This design was run with a modified .lib file in place of the original IHP SG13G2 PDK's. Gate delays, capacitances and power were changed (see the excerpt below), so these are not the results of the original IHP SG13G2. The PDK's .lef, .gds and wire RC files are unchanged.

===== src/rtl/multicore_arbiter_n_pkg.sv =====
// Shared types and defaults for the parametrised multicore arbiter.
// Imported by the arbiter top and its selection sub-module.
package multicore_arbiter_n_pkg;

    typedef enum logic {ARB_RR, ARB_FIXED} arb_mode_t;

    typedef enum logic [1:0] {IDLE, GRANT, PREEMPT} arb_state_t;

    localparam int DEF_MAX_HOLD = 16;

endpackage


===== src/rtl/multicore_arbiter_n_rr_select.sv =====
// Combinational next-holder picker: round-robin scan starting after `last`,
// or lowest-index-first, over requests that are not masked by `excl`.
module multicore_arbiter_n_rr_select
    import multicore_arbiter_n_pkg::*;
#(
    parameter int NUM_CORES = 3,
    localparam int IDW = $clog2(NUM_CORES)
) (
    input  arb_mode_t              mode,
    input  logic [NUM_CORES-1:0]   req,
    input  logic [NUM_CORES-1:0]   excl,
    input  logic [IDW-1:0]         last,
    output logic [IDW-1:0]         idx,
    output logic                   found
);

    logic [NUM_CORES-1:0] cand;
    int                   start;
    int                   j;

    always_comb begin
        cand  = req & ~excl;
        idx   = '0;
        found = 1'b0;
        j     = 0;
        // start never exceeds NUM_CORES, so one subtraction wraps the scan
        start = (mode == ARB_RR) ? int'(last) + 1 : 0;
        for (int i = 0; i < NUM_CORES; i++) begin
            j = start + i;
            if (j >= NUM_CORES) begin
                j = j - NUM_CORES;
            end
            if (!found && cand[j]) begin
                found = 1'b1;
                idx   = IDW'(j);
            end
        end
    end

endmodule


===== src/rtl/multicore_arbiter_n.sv =====
// Shared-resource arbiter for NUM_CORES requesters: round-robin or fixed
// priority, direct hand-off on release, and max-hold pre-emption.
module multicore_arbiter_n
    import multicore_arbiter_n_pkg::*;
#(
    parameter int        NUM_CORES = 3,
    parameter arb_mode_t MODE      = ARB_RR,
    parameter int        MAX_HOLD  = DEF_MAX_HOLD,
    localparam int       IDW       = $clog2(NUM_CORES)
) (
    input  logic           clk,
    input  logic           rst,
    input  logic           req_arb [NUM_CORES-1:0],
    output logic           gnt_arb [NUM_CORES-1:0],
    output logic [IDW-1:0] gnt_id,
    output logic           busy,
    output logic           preempt
);

    localparam int CNTW = (MAX_HOLD > 0) ? $clog2(MAX_HOLD + 1) : 1;
    // The counter stops at the pre-emption threshold so a long-running lone
    // holder is pre-empted as soon as a competitor shows up.
    localparam logic [CNTW-1:0] CNT_TOP = (MAX_HOLD > 0) ? CNTW'(MAX_HOLD - 1) : '0;

    arb_state_t           state_reg, state_next;
    logic [IDW-1:0]       h_reg, h_next;
    logic [IDW-1:0]       last_reg, last_next;
    logic [CNTW-1:0]      cnt_reg, cnt_next, cnt_inc;
    logic [NUM_CORES-1:0] gnt_reg, gnt_next;
    logic                 preempt_reg, preempt_next;

    logic [NUM_CORES-1:0] req_vec;
    logic [NUM_CORES-1:0] h_mask;
    logic [NUM_CORES-1:0] excl;
    logic [NUM_CORES-1:0] sel_onehot;
    logic [IDW-1:0]       sel_idx;
    logic                 sel_found;
    logic                 hold_req;

    genvar gi;
    generate
        for (gi = 0; gi < NUM_CORES; gi++) begin : g_core
            assign req_vec[gi] = req_arb[gi];
            assign h_mask[gi]  = (h_reg == IDW'(gi));
            assign gnt_arb[gi] = gnt_reg[gi];
        end
    endgenerate

    // Outside IDLE the current (or just pre-empted) holder is never a candidate.
    assign excl       = (state_reg == IDLE) ? '0 : h_mask;
    assign hold_req   = |(req_vec & h_mask);
    assign sel_onehot = NUM_CORES'(1) << sel_idx;
    assign cnt_inc    = (cnt_reg == CNT_TOP) ? cnt_reg : cnt_reg + CNTW'(1);

    multicore_arbiter_n_rr_select #(
        .NUM_CORES (NUM_CORES)
    ) u_sel (
        .mode  (MODE),
        .req   (req_vec),
        .excl  (excl),
        .last  (last_reg),
        .idx   (sel_idx),
        .found (sel_found)
    );

    always_comb begin
        state_next   = state_reg;
        h_next       = h_reg;
        last_next    = last_reg;
        cnt_next     = cnt_reg;
        gnt_next     = gnt_reg;
        preempt_next = 1'b0;
        case (state_reg)
            IDLE: begin
                gnt_next = '0;
                if (sel_found) begin
                    state_next = GRANT;
                    h_next     = sel_idx;
                    last_next  = sel_idx;
                    cnt_next   = '0;
                    gnt_next   = sel_onehot;
                end
            end
            GRANT: begin
                cnt_next = cnt_inc;
                if (!hold_req) begin
                    if (sel_found) begin
                        h_next    = sel_idx;
                        last_next = sel_idx;
                        cnt_next  = '0;
                        gnt_next  = sel_onehot;
                    end else begin
                        state_next = IDLE;
                        gnt_next   = '0;
                    end
                end else if (MAX_HOLD != 0 && cnt_reg == CNT_TOP && sel_found) begin
                    state_next   = PREEMPT;
                    gnt_next     = '0;
                    preempt_next = 1'b1;
                end
            end
            PREEMPT: begin
                cnt_next = '0;
                if (sel_found) begin
                    state_next = GRANT;
                    h_next     = sel_idx;
                    last_next  = sel_idx;
                    gnt_next   = sel_onehot;
                end else if (hold_req) begin
                    state_next = GRANT;
                    last_next  = h_reg;
                    gnt_next   = h_mask;
                end else begin
                    state_next = IDLE;
                    gnt_next   = '0;
                end
            end
            default: begin
                state_next = IDLE;
                gnt_next   = '0;
            end
        endcase
    end

    always_ff @(posedge clk or negedge rst) begin
        if (!rst) begin
            state_reg   <= IDLE;
            h_reg       <= '0;
            last_reg    <= IDW'(NUM_CORES - 1);
            cnt_reg     <= '0;
            gnt_reg     <= '0;
            preempt_reg <= 1'b0;
        end else begin
            state_reg   <= state_next;
            h_reg       <= h_next;
            last_reg    <= last_next;
            cnt_reg     <= cnt_next;
            gnt_reg     <= gnt_next;
            preempt_reg <= preempt_next;
        end
    end

    assign busy    = |gnt_reg;
    assign gnt_id  = h_reg;
    assign preempt = preempt_reg;

endmodule

===== config.mk =====
export PLATFORM = ihp-sg13g2
export DESIGN_NAME = multicore_arbiter_n
export DESIGN_NICKNAME = d
export VERILOG_FILES = /design/src/rtl/multicore_arbiter_n_pkg.sv /design/src/rtl/multicore_arbiter_n_rr_select.sv /design/src/rtl/multicore_arbiter_n.sv
export SDC_FILE = /design/constraint.sdc
export NUM_CORES = 1
export LEC_CHECK = 0
export BUFFER_PORTS_ARGS = -buffer_cell sg13g2_buf_1
export CAP_MARGIN = 20
export CORE_AREA = 18 18 81 84
export CTS_BUF_LIST = sg13g2_buf_4 sg13g2_buf_8 sg13g2_buf_16
export DETAILED_ROUTE_END_ITERATION = 8
export DIE_AREA = 0 0 99 102
export LIB_FILES = /design/modified/sg13g2_stdcell_typ_1p20V_25C.lib
export PLACE_DENSITY = 0.71
export SLEW_MARGIN = 0
export SYNTH_ARGS = -nofsm -noshare
export SYNTH_HDL_FRONTEND = slang
export SYNTH_SLANG_ARGS = --single-unit

===== constraint.sdc =====
create_clock -name clk -period 4 [get_ports clk]
set_input_delay 0.4 -clock clk [delete_from_list [all_inputs] [get_ports clk]]
set_output_delay 0.4 -clock clk [all_outputs]
set_load 0.1 [all_outputs]

===== ihp-sg13g2_excerpts/config.mk =====
# Some lines of ihp-sg13g2/config.mk
# The design's config.mk overrides what is set with ?=.
export DONT_USE_CELLS += \
sg13g2_lgcp_1 \
sg13g2_sighold \
sg13g2_slgcp_1 \
sg13g2_dfrbp_2
export IO_PLACER_V ?= Metal2
export IO_PLACER_H ?= Metal3
export CORE_MARGIN ?= 17.5
export PLACE_DENSITY ?= 0.65
export MIN_ROUTING_LAYER    ?= Metal2
export MAX_ROUTING_LAYER    ?= Metal5

===== ihp-sg13g2_excerpts/tech.lef =====
# Some lines of ihp-sg13g2/lef/sg13g2_tech.lef
LAYER Metal2
  TYPE ROUTING ;
  DIRECTION VERTICAL ;
  PITCH 0.48 ;
  WIDTH 0.20 ;
END Metal2
LAYER Metal3
  TYPE ROUTING ;
  DIRECTION HORIZONTAL ;
  PITCH 0.42 ;
  WIDTH 0.20 ;
END Metal3
LAYER Metal4
  TYPE ROUTING ;
  DIRECTION VERTICAL ;
  PITCH 0.48 ;
  WIDTH 0.20 ;
END Metal4
LAYER Metal5
  TYPE ROUTING ;
  DIRECTION HORIZONTAL ;
  PITCH 0.42 ;
  WIDTH 0.20 ;
END Metal5
# Some lines of ihp-sg13g2/lef/sg13g2_stdcell.lef
SITE CoreSite
  CLASS CORE ;
  SIZE 0.48 BY 3.78 ;
END CoreSite

===== ihp-sg13g2_excerpts/setRC.tcl =====
# Some lines of ihp-sg13g2/setRC.tcl
# kohm/um and pF/um, for estimates until the routed wires are extracted.
set_layer_rc -layer Metal2 -resistance 2.53519E-03 -capacitance 1.69121E-04
set_layer_rc -layer Metal3 -resistance 1.54329E-03 -capacitance 1.82832E-04
set_layer_rc -layer Metal4 -resistance 6.31424E-04 -capacitance 1.66454E-04
set_layer_rc -layer Metal5 -resistance 6.84051E-04 -capacitance 8.57431E-05
set_wire_rc -signal -resistance 2.07259E-03 -capacitance 1.73072E-04
set_wire_rc -clock -resistance 2.48603E-03 -capacitance 1.44812E-04

===== ihp-sg13g2_excerpts/modified/cells.lib =====
/* modified .lib: these are not the original PDK's values */
/* Excerpt of the modified library that the flow read. It holds, for a selection of cell families,
   the type with the most total area after synthesis. Some cells of the worst setup path after
   layout are included. Delay tables are given for some arcs of that path, cut to the rows and
   columns near its slews and loads. Further tables are examples, with their first few index points
   only. Everything else is left out. */
/* /design/modified/sg13g2_stdcell_typ_1p20V_25C.lib (modified) */
library (sg13g2_stdcell_typ_1p20V_25C) {
  delay_model : table_lookup;
  capacitive_load_unit (1,pf);
  leakage_power_unit : "1pW";
  time_unit : "1ns";
  voltage_unit : "1V";
  nom_voltage : 1.2;
  power_lut_template (POWER_7x7ds1) {
    variable_1 : input_transition_time;
    variable_2 : total_output_net_capacitance;
  }
  lu_table_template (TIMING_DELAY_7x7ds1) {
    variable_1 : input_net_transition;
    variable_2 : total_output_net_capacitance;
  }
  power_lut_template (passive_POWER_7x1ds1) {
    variable_1 : input_transition_time;
  }
  cell (sg13g2_a21oi_1) {
    area : 9.072;
    cell_leakage_power : 109.898;
    pin (Y) {
      direction : "output";
      function : "!((A1*A2)+B1)";
      timing () {
        related_pin : "A1";
        timing_sense : negative_unate;
        timing_type : combinational;
        cell_rise (TIMING_DELAY_7x7ds1) {
          index_1 ("0.0186, 0.0966, 0.174");
          index_2 ("0.001, 0.0234, 0.039");
          values ( \
            "0.0633288, 0.241249, 0.362794", \
            "0.0980745, 0.285069, 0.407186", \
            "0.117094, 0.32191, 0.445581" \
          );
        }
      }
    }
    pin (A1) {
      direction : "input";
      capacitance : 0.00388796;
    }
    pin (A2) {
      direction : "input";
      capacitance : 0.00393384;
    }
    pin (B1) {
      direction : "input";
      capacitance : 0.00371299;
    }
  }
  cell (sg13g2_and2_1) {
    area : 9.072;
    cell_leakage_power : 188.526;
    pin (X) {
      direction : "output";
      function : "(A*B)";
      timing () {
        related_pin : "A";
        timing_sense : positive_unate;
        timing_type : combinational;
        cell_rise (TIMING_DELAY_7x7ds1) {
          index_1 ("0.0186, 0.0966, 0.174");
          index_2 ("0.001, 0.0234, 0.039");
          values ( \
            "0.0967943, 0.19722, 0.261026", \
            "0.143791, 0.245638, 0.309333", \
            "0.174632, 0.277685, 0.34171" \
          );
        }
      }
    }
    pin (A) {
      direction : "input";
      capacitance : 0.00246628;
    }
    pin (B) {
      direction : "input";
      capacitance : 0.00246004;
    }
  }
  cell (sg13g2_buf_16) {
    area : 45.36;
    cell_leakage_power : 1801.01;
    pin (X) {
      direction : "output";
      function : "A";
      timing () {
        related_pin : "A";
        timing_sense : positive_unate;
        timing_type : combinational;
        cell_rise (TIMING_DELAY_7x7ds1) {
          index_1 ("0.0186, 0.0966");
          index_2 ("0.001, 0.3744");
          values ( \
            "0.064365, 0.149433", \
            "0.107651, 0.194092" \
          );
        }
      }
    }
    pin (A) {
      direction : "input";
      capacitance : 0.0190959;
    }
  }
  cell (sg13g2_dfrbpq_1) {
    area : 48.9888;
    cell_leakage_power : 1051.66;
    pin (Q) {
      direction : "output";
      function : "IQ";
      timing () {
        related_pin : "CLK";
        timing_sense : non_unate;
        timing_type : rising_edge;
        cell_fall (TIMING_DELAY_7x7ds1) {
          index_1 ("0.0186, 0.0966, 0.174");
          index_2 ("0.0234, 0.039, 0.0648");
          values ( \
            "0.202844, 0.236419, 0.291833", \
            "0.239447, 0.273155, 0.32854", \
            "0.263944, 0.297614, 0.352982" \
          );
        }
      }
    }
    pin (CLK) {
      direction : "input";
      capacitance : 0.0034898;
      internal_power () {
        rise_power (passive_POWER_7x1ds1) {
          index_1 ("0.0186, 0.0966");
          values ( \
            "0.0131457, 0.012686" \
          );
        }
      }
    }
    pin (D) {
      direction : "input";
      capacitance : 0.00178872;
    }
    pin (RESET_B) {
      direction : "input";
      capacitance : 0.00640919;
    }
    ff (IQ,IQN) {
      clear : "RESET_B'";
      clocked_on : "CLK";
      next_state : "D";
    }
  }
  cell (sg13g2_inv_1) {
    area : 5.4432;
    cell_leakage_power : 80.0141;
    pin (Y) {
      direction : "output";
      function : "!(A)";
      timing () {
        related_pin : "A";
        timing_sense : negative_unate;
        timing_type : combinational;
        cell_rise (TIMING_DELAY_7x7ds1) {
          index_1 ("0.0186, 0.0966, 0.174");
          index_2 ("0.001, 0.0234");
          values ( \
            "0.0203591, 0.0840479", \
            "0.0394351, 0.126105", \
            "0.0489647, 0.15942" \
          );
        }
      }
    }
    pin (A) {
      direction : "input";
      capacitance : 0.00410045;
    }
  }
  cell (sg13g2_mux2_1) {
    area : 18.144;
    cell_leakage_power : 482.824;
    pin (X) {
      direction : "output";
      function : "(!S*A0)+(S*A1)";
      timing () {
        related_pin : "A0";
        timing_sense : positive_unate;
        timing_type : combinational;
        cell_rise (TIMING_DELAY_7x7ds1) {
          index_1 ("0.0186, 0.0966");
          index_2 ("0.001, 0.0234, 0.039");
          values ( \
            "0.108867, 0.206182, 0.267351", \
            "0.157805, 0.255578, 0.31688" \
          );
        }
      }
    }
    pin (A0) {
      direction : "input";
      capacitance : 0.00328105;
    }
    pin (A1) {
      direction : "input";
      capacitance : 0.00340384;
    }
    pin (S) {
      direction : "input";
      capacitance : 0.00595937;
    }
  }
  cell (sg13g2_nand3_1) {
    area : 9.072;
    cell_leakage_power : 126.418;
    pin (Y) {
      direction : "output";
      function : "!(A*B*C)";
      internal_power () {
        related_pin : "C";
        rise_power (POWER_7x7ds1) {
          index_1 ("0.0186, 0.0966, 0.174");
          index_2 ("0.001, 0.0234");
          values ( \
            "0.00288718, 0.00290181", \
            "0.00262654, 0.00277083", \
            "0.00270006, 0.00270159" \
          );
        }
      }
    }
    pin (A) {
      direction : "input";
      capacitance : 0.00342693;
    }
    pin (B) {
      direction : "input";
      capacitance : 0.00358129;
    }
    pin (C) {
      direction : "input";
      capacitance : 0.00354521;
    }
  }
  cell (sg13g2_nand4_1) {
    area : 10.8864;
    pin (Y) {
      direction : "output";
      function : "!(A*B*C*D)";
      timing () {
        related_pin : "D";
        timing_sense : negative_unate;
        timing_type : combinational;
        cell_rise (TIMING_DELAY_7x7ds1) {
          index_1 ("0.174, 0.3294, 0.6408");
          index_2 ("0.001, 0.0234, 0.039");
          values ( \
            "0.140965, 0.290454, 0.368535", \
            "0.184617, 0.383967, 0.479427", \
            "0.242141, 0.521577, 0.649038" \
          );
        }
      }
    }
    pin (A) {
      direction : "input";
      capacitance : 0.00341653;
    }
    pin (B) {
      direction : "input";
      capacitance : 0.0035823;
    }
    pin (C) {
      direction : "input";
      capacitance : 0.00360459;
    }
    pin (D) {
      direction : "input";
      capacitance : 0.00356921;
    }
  }
  cell (sg13g2_nor2_2) {
    area : 10.8864;
    pin (Y) {
      direction : "output";
      function : "!(A+B)";
      timing () {
        related_pin : "A";
        timing_sense : negative_unate;
        timing_type : combinational;
        cell_rise (TIMING_DELAY_7x7ds1) {
          index_1 ("0.0966, 0.174, 0.3294");
          index_2 ("0.0234, 0.039, 0.0648");
          values ( \
            "0.177967, 0.237966, 0.335602", \
            "0.208949, 0.272448, 0.372026", \
            "0.258028, 0.331062, 0.439423" \
          );
        }
      }
    }
    pin (A) {
      direction : "input";
      capacitance : 0.00708005;
    }
    pin (B) {
      direction : "input";
      capacitance : 0.00683727;
    }
  }
  cell (sg13g2_nor2b_1) {
    area : 9.072;
    cell_leakage_power : 268.331;
    pin (Y) {
      direction : "output";
      function : "!(A+!B_N)";
    }
    pin (A) {
      direction : "input";
      capacitance : 0.00356665;
    }
    pin (B_N) {
      direction : "input";
      capacitance : 0.00276443;
    }
  }
  cell (sg13g2_o21ai_1) {
    area : 9.072;
    cell_leakage_power : 125.374;
    pin (Y) {
      direction : "output";
      function : "!((A1+A2)*B1)";
      timing () {
        related_pin : "A2";
        timing_sense : negative_unate;
        timing_type : combinational;
        cell_rise (TIMING_DELAY_7x7ds1) {
          index_1 ("0.0186, 0.0966, 0.174");
          index_2 ("0.001, 0.0234, 0.039, 0.0648");
          values ( \
            "0.0888954, 0.328873, 0.492079, 0.761684", \
            "0.133604, 0.383028, 0.546768, 0.816553", \
            "0.164984, 0.435928, 0.600335, 0.870179" \
          );
        }
      }
      internal_power () {
        related_pin : "B1";
        rise_power (POWER_7x7ds1) {
          index_1 ("0.0186, 0.0966");
          index_2 ("0.001, 0.0234, 0.039");
          values ( \
            "0.0027273, 0.00355435, 0.00354208", \
            "0.00248032, 0.00317425, 0.00323701" \
          );
        }
      }
    }
    pin (A1) {
      direction : "input";
      capacitance : 0.00370871;
    }
    pin (A2) {
      direction : "input";
      capacitance : 0.00367466;
    }
    pin (B1) {
      direction : "input";
      capacitance : 0.00353059;
    }
  }
  cell (sg13g2_or2_1) {
    area : 9.072;
    cell_leakage_power : 235.535;
    pin (X) {
      direction : "output";
      function : "(A+B)";
      timing () {
        related_pin : "A";
        timing_sense : positive_unate;
        timing_type : combinational;
        cell_rise (TIMING_DELAY_7x7ds1) {
          index_1 ("0.0186, 0.0966");
          index_2 ("0.001, 0.0234");
          values ( \
            "0.0992054, 0.21532", \
            "0.164614, 0.281649" \
          );
        }
      }
    }
    pin (A) {
      direction : "input";
      capacitance : 0.00246875;
    }
    pin (B) {
      direction : "input";
      capacitance : 0.00229712;
    }
  }
}

Results with the modified .lib:
Cells and area after synthesis, for the excerpt's cell types
instances and area
  library cell                   number  area (um2)
  dfrbpq_1                       15      734.8
  o21ai_1                        19      172.4
  nand3_1                        13      117.9
  a21oi_1                        10      90.7
  mux2_1                         4       72.6
  buf_16                         1       45.4
  nor2b_1                        5       45.4
  inv_1                          8       43.5
  nand4_1                        4       43.5
  and2_1                         4       36.3
  or2_1                          2       18.1
  nor2_2                         1       10.9
  types not in the excerpt (11)  37      335.6
  total                          123     1767.1

Worst setup path after layout, arc by arc
With extracted wires. A load is pins plus wire; the timer also models wire resistance, so a delay can differ from the table's value at that load.

start of the path
  kind = register to register
  clock arrival at the launching flip-flop = 0.2118 ns

arcs
  library cell  pins    edges       wire delay to the input (ns)  input slew (ns)  load capacitance (pF)  cell delay (ns)  arrival at the output (ns)
  dfrbpq_1      CLK->Q  rise->fall  0.0000                        0.0416           0.0432                 0.2558           0.4676
  nor2_2        A->Y    fall->rise  0.0006                        0.1330           0.0289                 0.2138           0.6820
  nor2_1        A->Y    rise->fall  0.0006                        0.1851           0.0045                 0.1074           0.7900
  o21ai_1       A2->Y   fall->rise  0.0000                        0.0700           0.0299                 0.4324           1.2225
  nand3_1       B->Y    rise->fall  0.0004                        0.4826           0.0293                 0.6328           1.8557
  nand4_1       D->Y    fall->rise  0.0006                        0.4964           0.0045                 0.2538           2.1101
  nand3_1       C->Y    rise->fall  0.0000                        0.1983           0.0037                 0.1960           2.3062

at the end point
  arrival = 2.3062 ns
  required time = 4.0737 ns
  slack = 1.7675 ns

Results with the modified .lib:
==> flow_summary.toml <==
[pwr]
power.total_uw = 824
ir_drop_uv = 2900
p_leak_nw = 214
powerDensity_nw_per_um2 = 433

[route]
wl_per_cell_um = 20.8
metal3_length_um = 1290
avgViaCountPerCell = 6.48
dr_wl_metal4_um = 70
vias = 920
drt_wl_total_um = 2950
drc = 0
drtIter0Drc = 84
metal2Wirelength_um = 1600
ant_nets = 0
first_pass_iters = 4

[finish]
largest_reg_flops = 5
final_cell_mix = "19 x o21ai_1, 15 x dfrbpq_1, 14 x buf_1"
layout_commonest_cell = "o21ai_1"
stdcell_area_um2 = 1900
drive_gt1_share_pct = 4.93
antenna_cells = 0
area_growth_syn_to_layout_pct = 7.60
nNetsFinal = 148

[clock_tree]
htree_levels = 2
cts.repair.resized = 0
cts_tree = "done"
clockBufferDepth = 2
clkLatencyLatePin_ns = 0.21
cts_made_buffers = 5
clockRootBuffer = "buf_4"
postCtsSetupBuffers = 0
ctsHoldBuffers = 0
cts.sinks = 15
cts.clk_slew.worst_paths_ns = 0.04

[timing]
tightest_slew_ns = 0.496
fin_ws_ns = 1.77
rsz0062_at_grt = "no"
relSlewSlack_pct = 80.2
min_period_ns = 2.23
setup_viol = 0
maxSlewViolCount = 0
fin_skew_ns = 0.00253
drv_fanout = 0
finalCritPeriodShare_pct = 55.8
fmax_mhz = 448
fin_tns_setup_ns = 0
hold_ws_ns = 0.318
finalHoldViolations = 0

[die]
fp.dieH_um = 102
die_w_um = 99
io_pins = 12
dieArea_um2 = 10100
core-area_um2 = 4010
fp-row-count = 17
well_tap_count = 0
initial_core_util_pct = 44.1

[setup_path]
cp.required_ns = 4.07
cp_max_fo = 8
critPathArrivalTime_ns = 2.31
r2r-start = "state_reg[0]"
r2r_setup_slack_ns = 1.77
reg2reg_to = "cnt_reg[1]"
crit_path_end_kind = "flip-flop"
critPathLaunchType = "flip-flop"
reg2regPathDepth = 6
crit_type = "reg2reg"

[worst_hold_path]
min_to = "cnt_reg[4]"
hold_depth = 2
min_from = "cnt_reg[4]"
hp-class = "reg2reg"

[global_routing]
antenna_found_initial = 0
grt_util_all_layers_pct = 4.51
grt_overflow = 0
grtUsagemetal4_pct = 0
grt_pass1_wl_um = 5050
grt_use_metal2_pct = 11.1
grt_start_max_net_pins = 9
grt_pass1_vias = 917
top_usage_layer = "Metal2"
grt.metal3_usage_pct = 7.28

[logic_synthesis]
synth_cells = 123
synth_nets = 128
synthDistinctLibCells = 23
syn_area_um2 = 1770
synth_top_area_cell = "dfrbpq_1"
syn_avg_cell_area_um2 = 14.4
ys_seq_area_share_pct = 41.6
synth_top_area_share_pct = 41.6
yosys_warnings = 1
ys_seq_elements = 15
yosys-top-cells-area = "dfrbpq_1 42%, o21ai_1 9.8%, nand3_1 6.7%"

[placement]
pre_cts_ws_ns = 1.83
port_buffers = 11
routabilityCongestion = 0.473
place_hpwl_um = 2300
dpl_cell_area_um2 = 1820

[job]
max_cap_violations = 0

[run_status]
status = "completed"
-- cell families (layout without fill, tap and decap cells) --
group	count (synthesis)	after routing	share of synthesized area, %
AO/OA/AOI/OAI	35	35	19.0
buffers and inverters	9	28	5.03
flip-flops	15	15	41.6
multiplexers	4	4	4.11
AND/OR/NAND/NOR	60	60	30.3
-- Yosys cell counts --
cell type / number
nand3_1: 13
nor2_1: 5
nor2b_1: 5
a21oi_1: 10
buf_16: 1
or3_1: 1
nand4_1: 4
and3_1: 1
inv_1: 8
dfrbpq_1: 15
nand2b_1: 6
a21o_1: 2
nand3b_1: 1
and2_1: 4
or2_2: 1
nor3_1: 4
a22oi_1: 3
nand2_1: 12
nor2_2: 1
mux2_1: 4
a221oi_1: 1
o21ai_1: 19
or2_1: 2
-- how the worst max path moves through the flow --
stage | from | endpoint
after detailed placement | req_arb[2] | state_reg[0]
after CTS | state_reg[0] | cnt_reg[1]
final | state_reg[0] | cnt_reg[1]
after global placement | req_arb[1] | last_reg[1]
after floorplan | gnt_id[0] | cnt_reg[1]
after global routing | state_reg[0] | cnt_reg[1]
-- report_power, final --
part,switching (mW),internal [mW]
sequential,0.0368,0.317
combinational,0.227,0.143
clock,0.0381,0.0613
-- layout make-up --
| type | count | area, µm² |
|---|---|---|
| timing repair buffer | 14 | 102 |
| sequential | 15 | 735 |
| multi-input combinational | 99 | 943 |
| clock buffer | 5 | 72.6 |
| inverter | 8 | 43.5 |
| fill | 254 | 2110 |
| clock inverter | 1 | 5.44 |
-- per-layer routing --
metal	share of wire, %	vias up
Metal2	54	413
Metal5	0	-
Metal1	-	486
Metal3	44	21
Metal4	2.4	0
-- critical path, stage by stage, from the launching register on --
cell      delay [ns]
dfrbpq_1        0.26
nor2_2          0.21
nor2_1          0.11
o21ai_1         0.43
nand3_1         0.63
nand4_1         0.25
nand3_1         0.20
-- per-stage QoR --
stage | instances | utilization (%)
after floorplan | 123 | -
after global placement | 136 | 45.5
after detailed placement | 136 | 45.5
after CTS | 142 | 47.4
after global routing | 142 | 47.4
final | 142 | 47.4
Note: power is estimated with default switching activity, not from simulation.
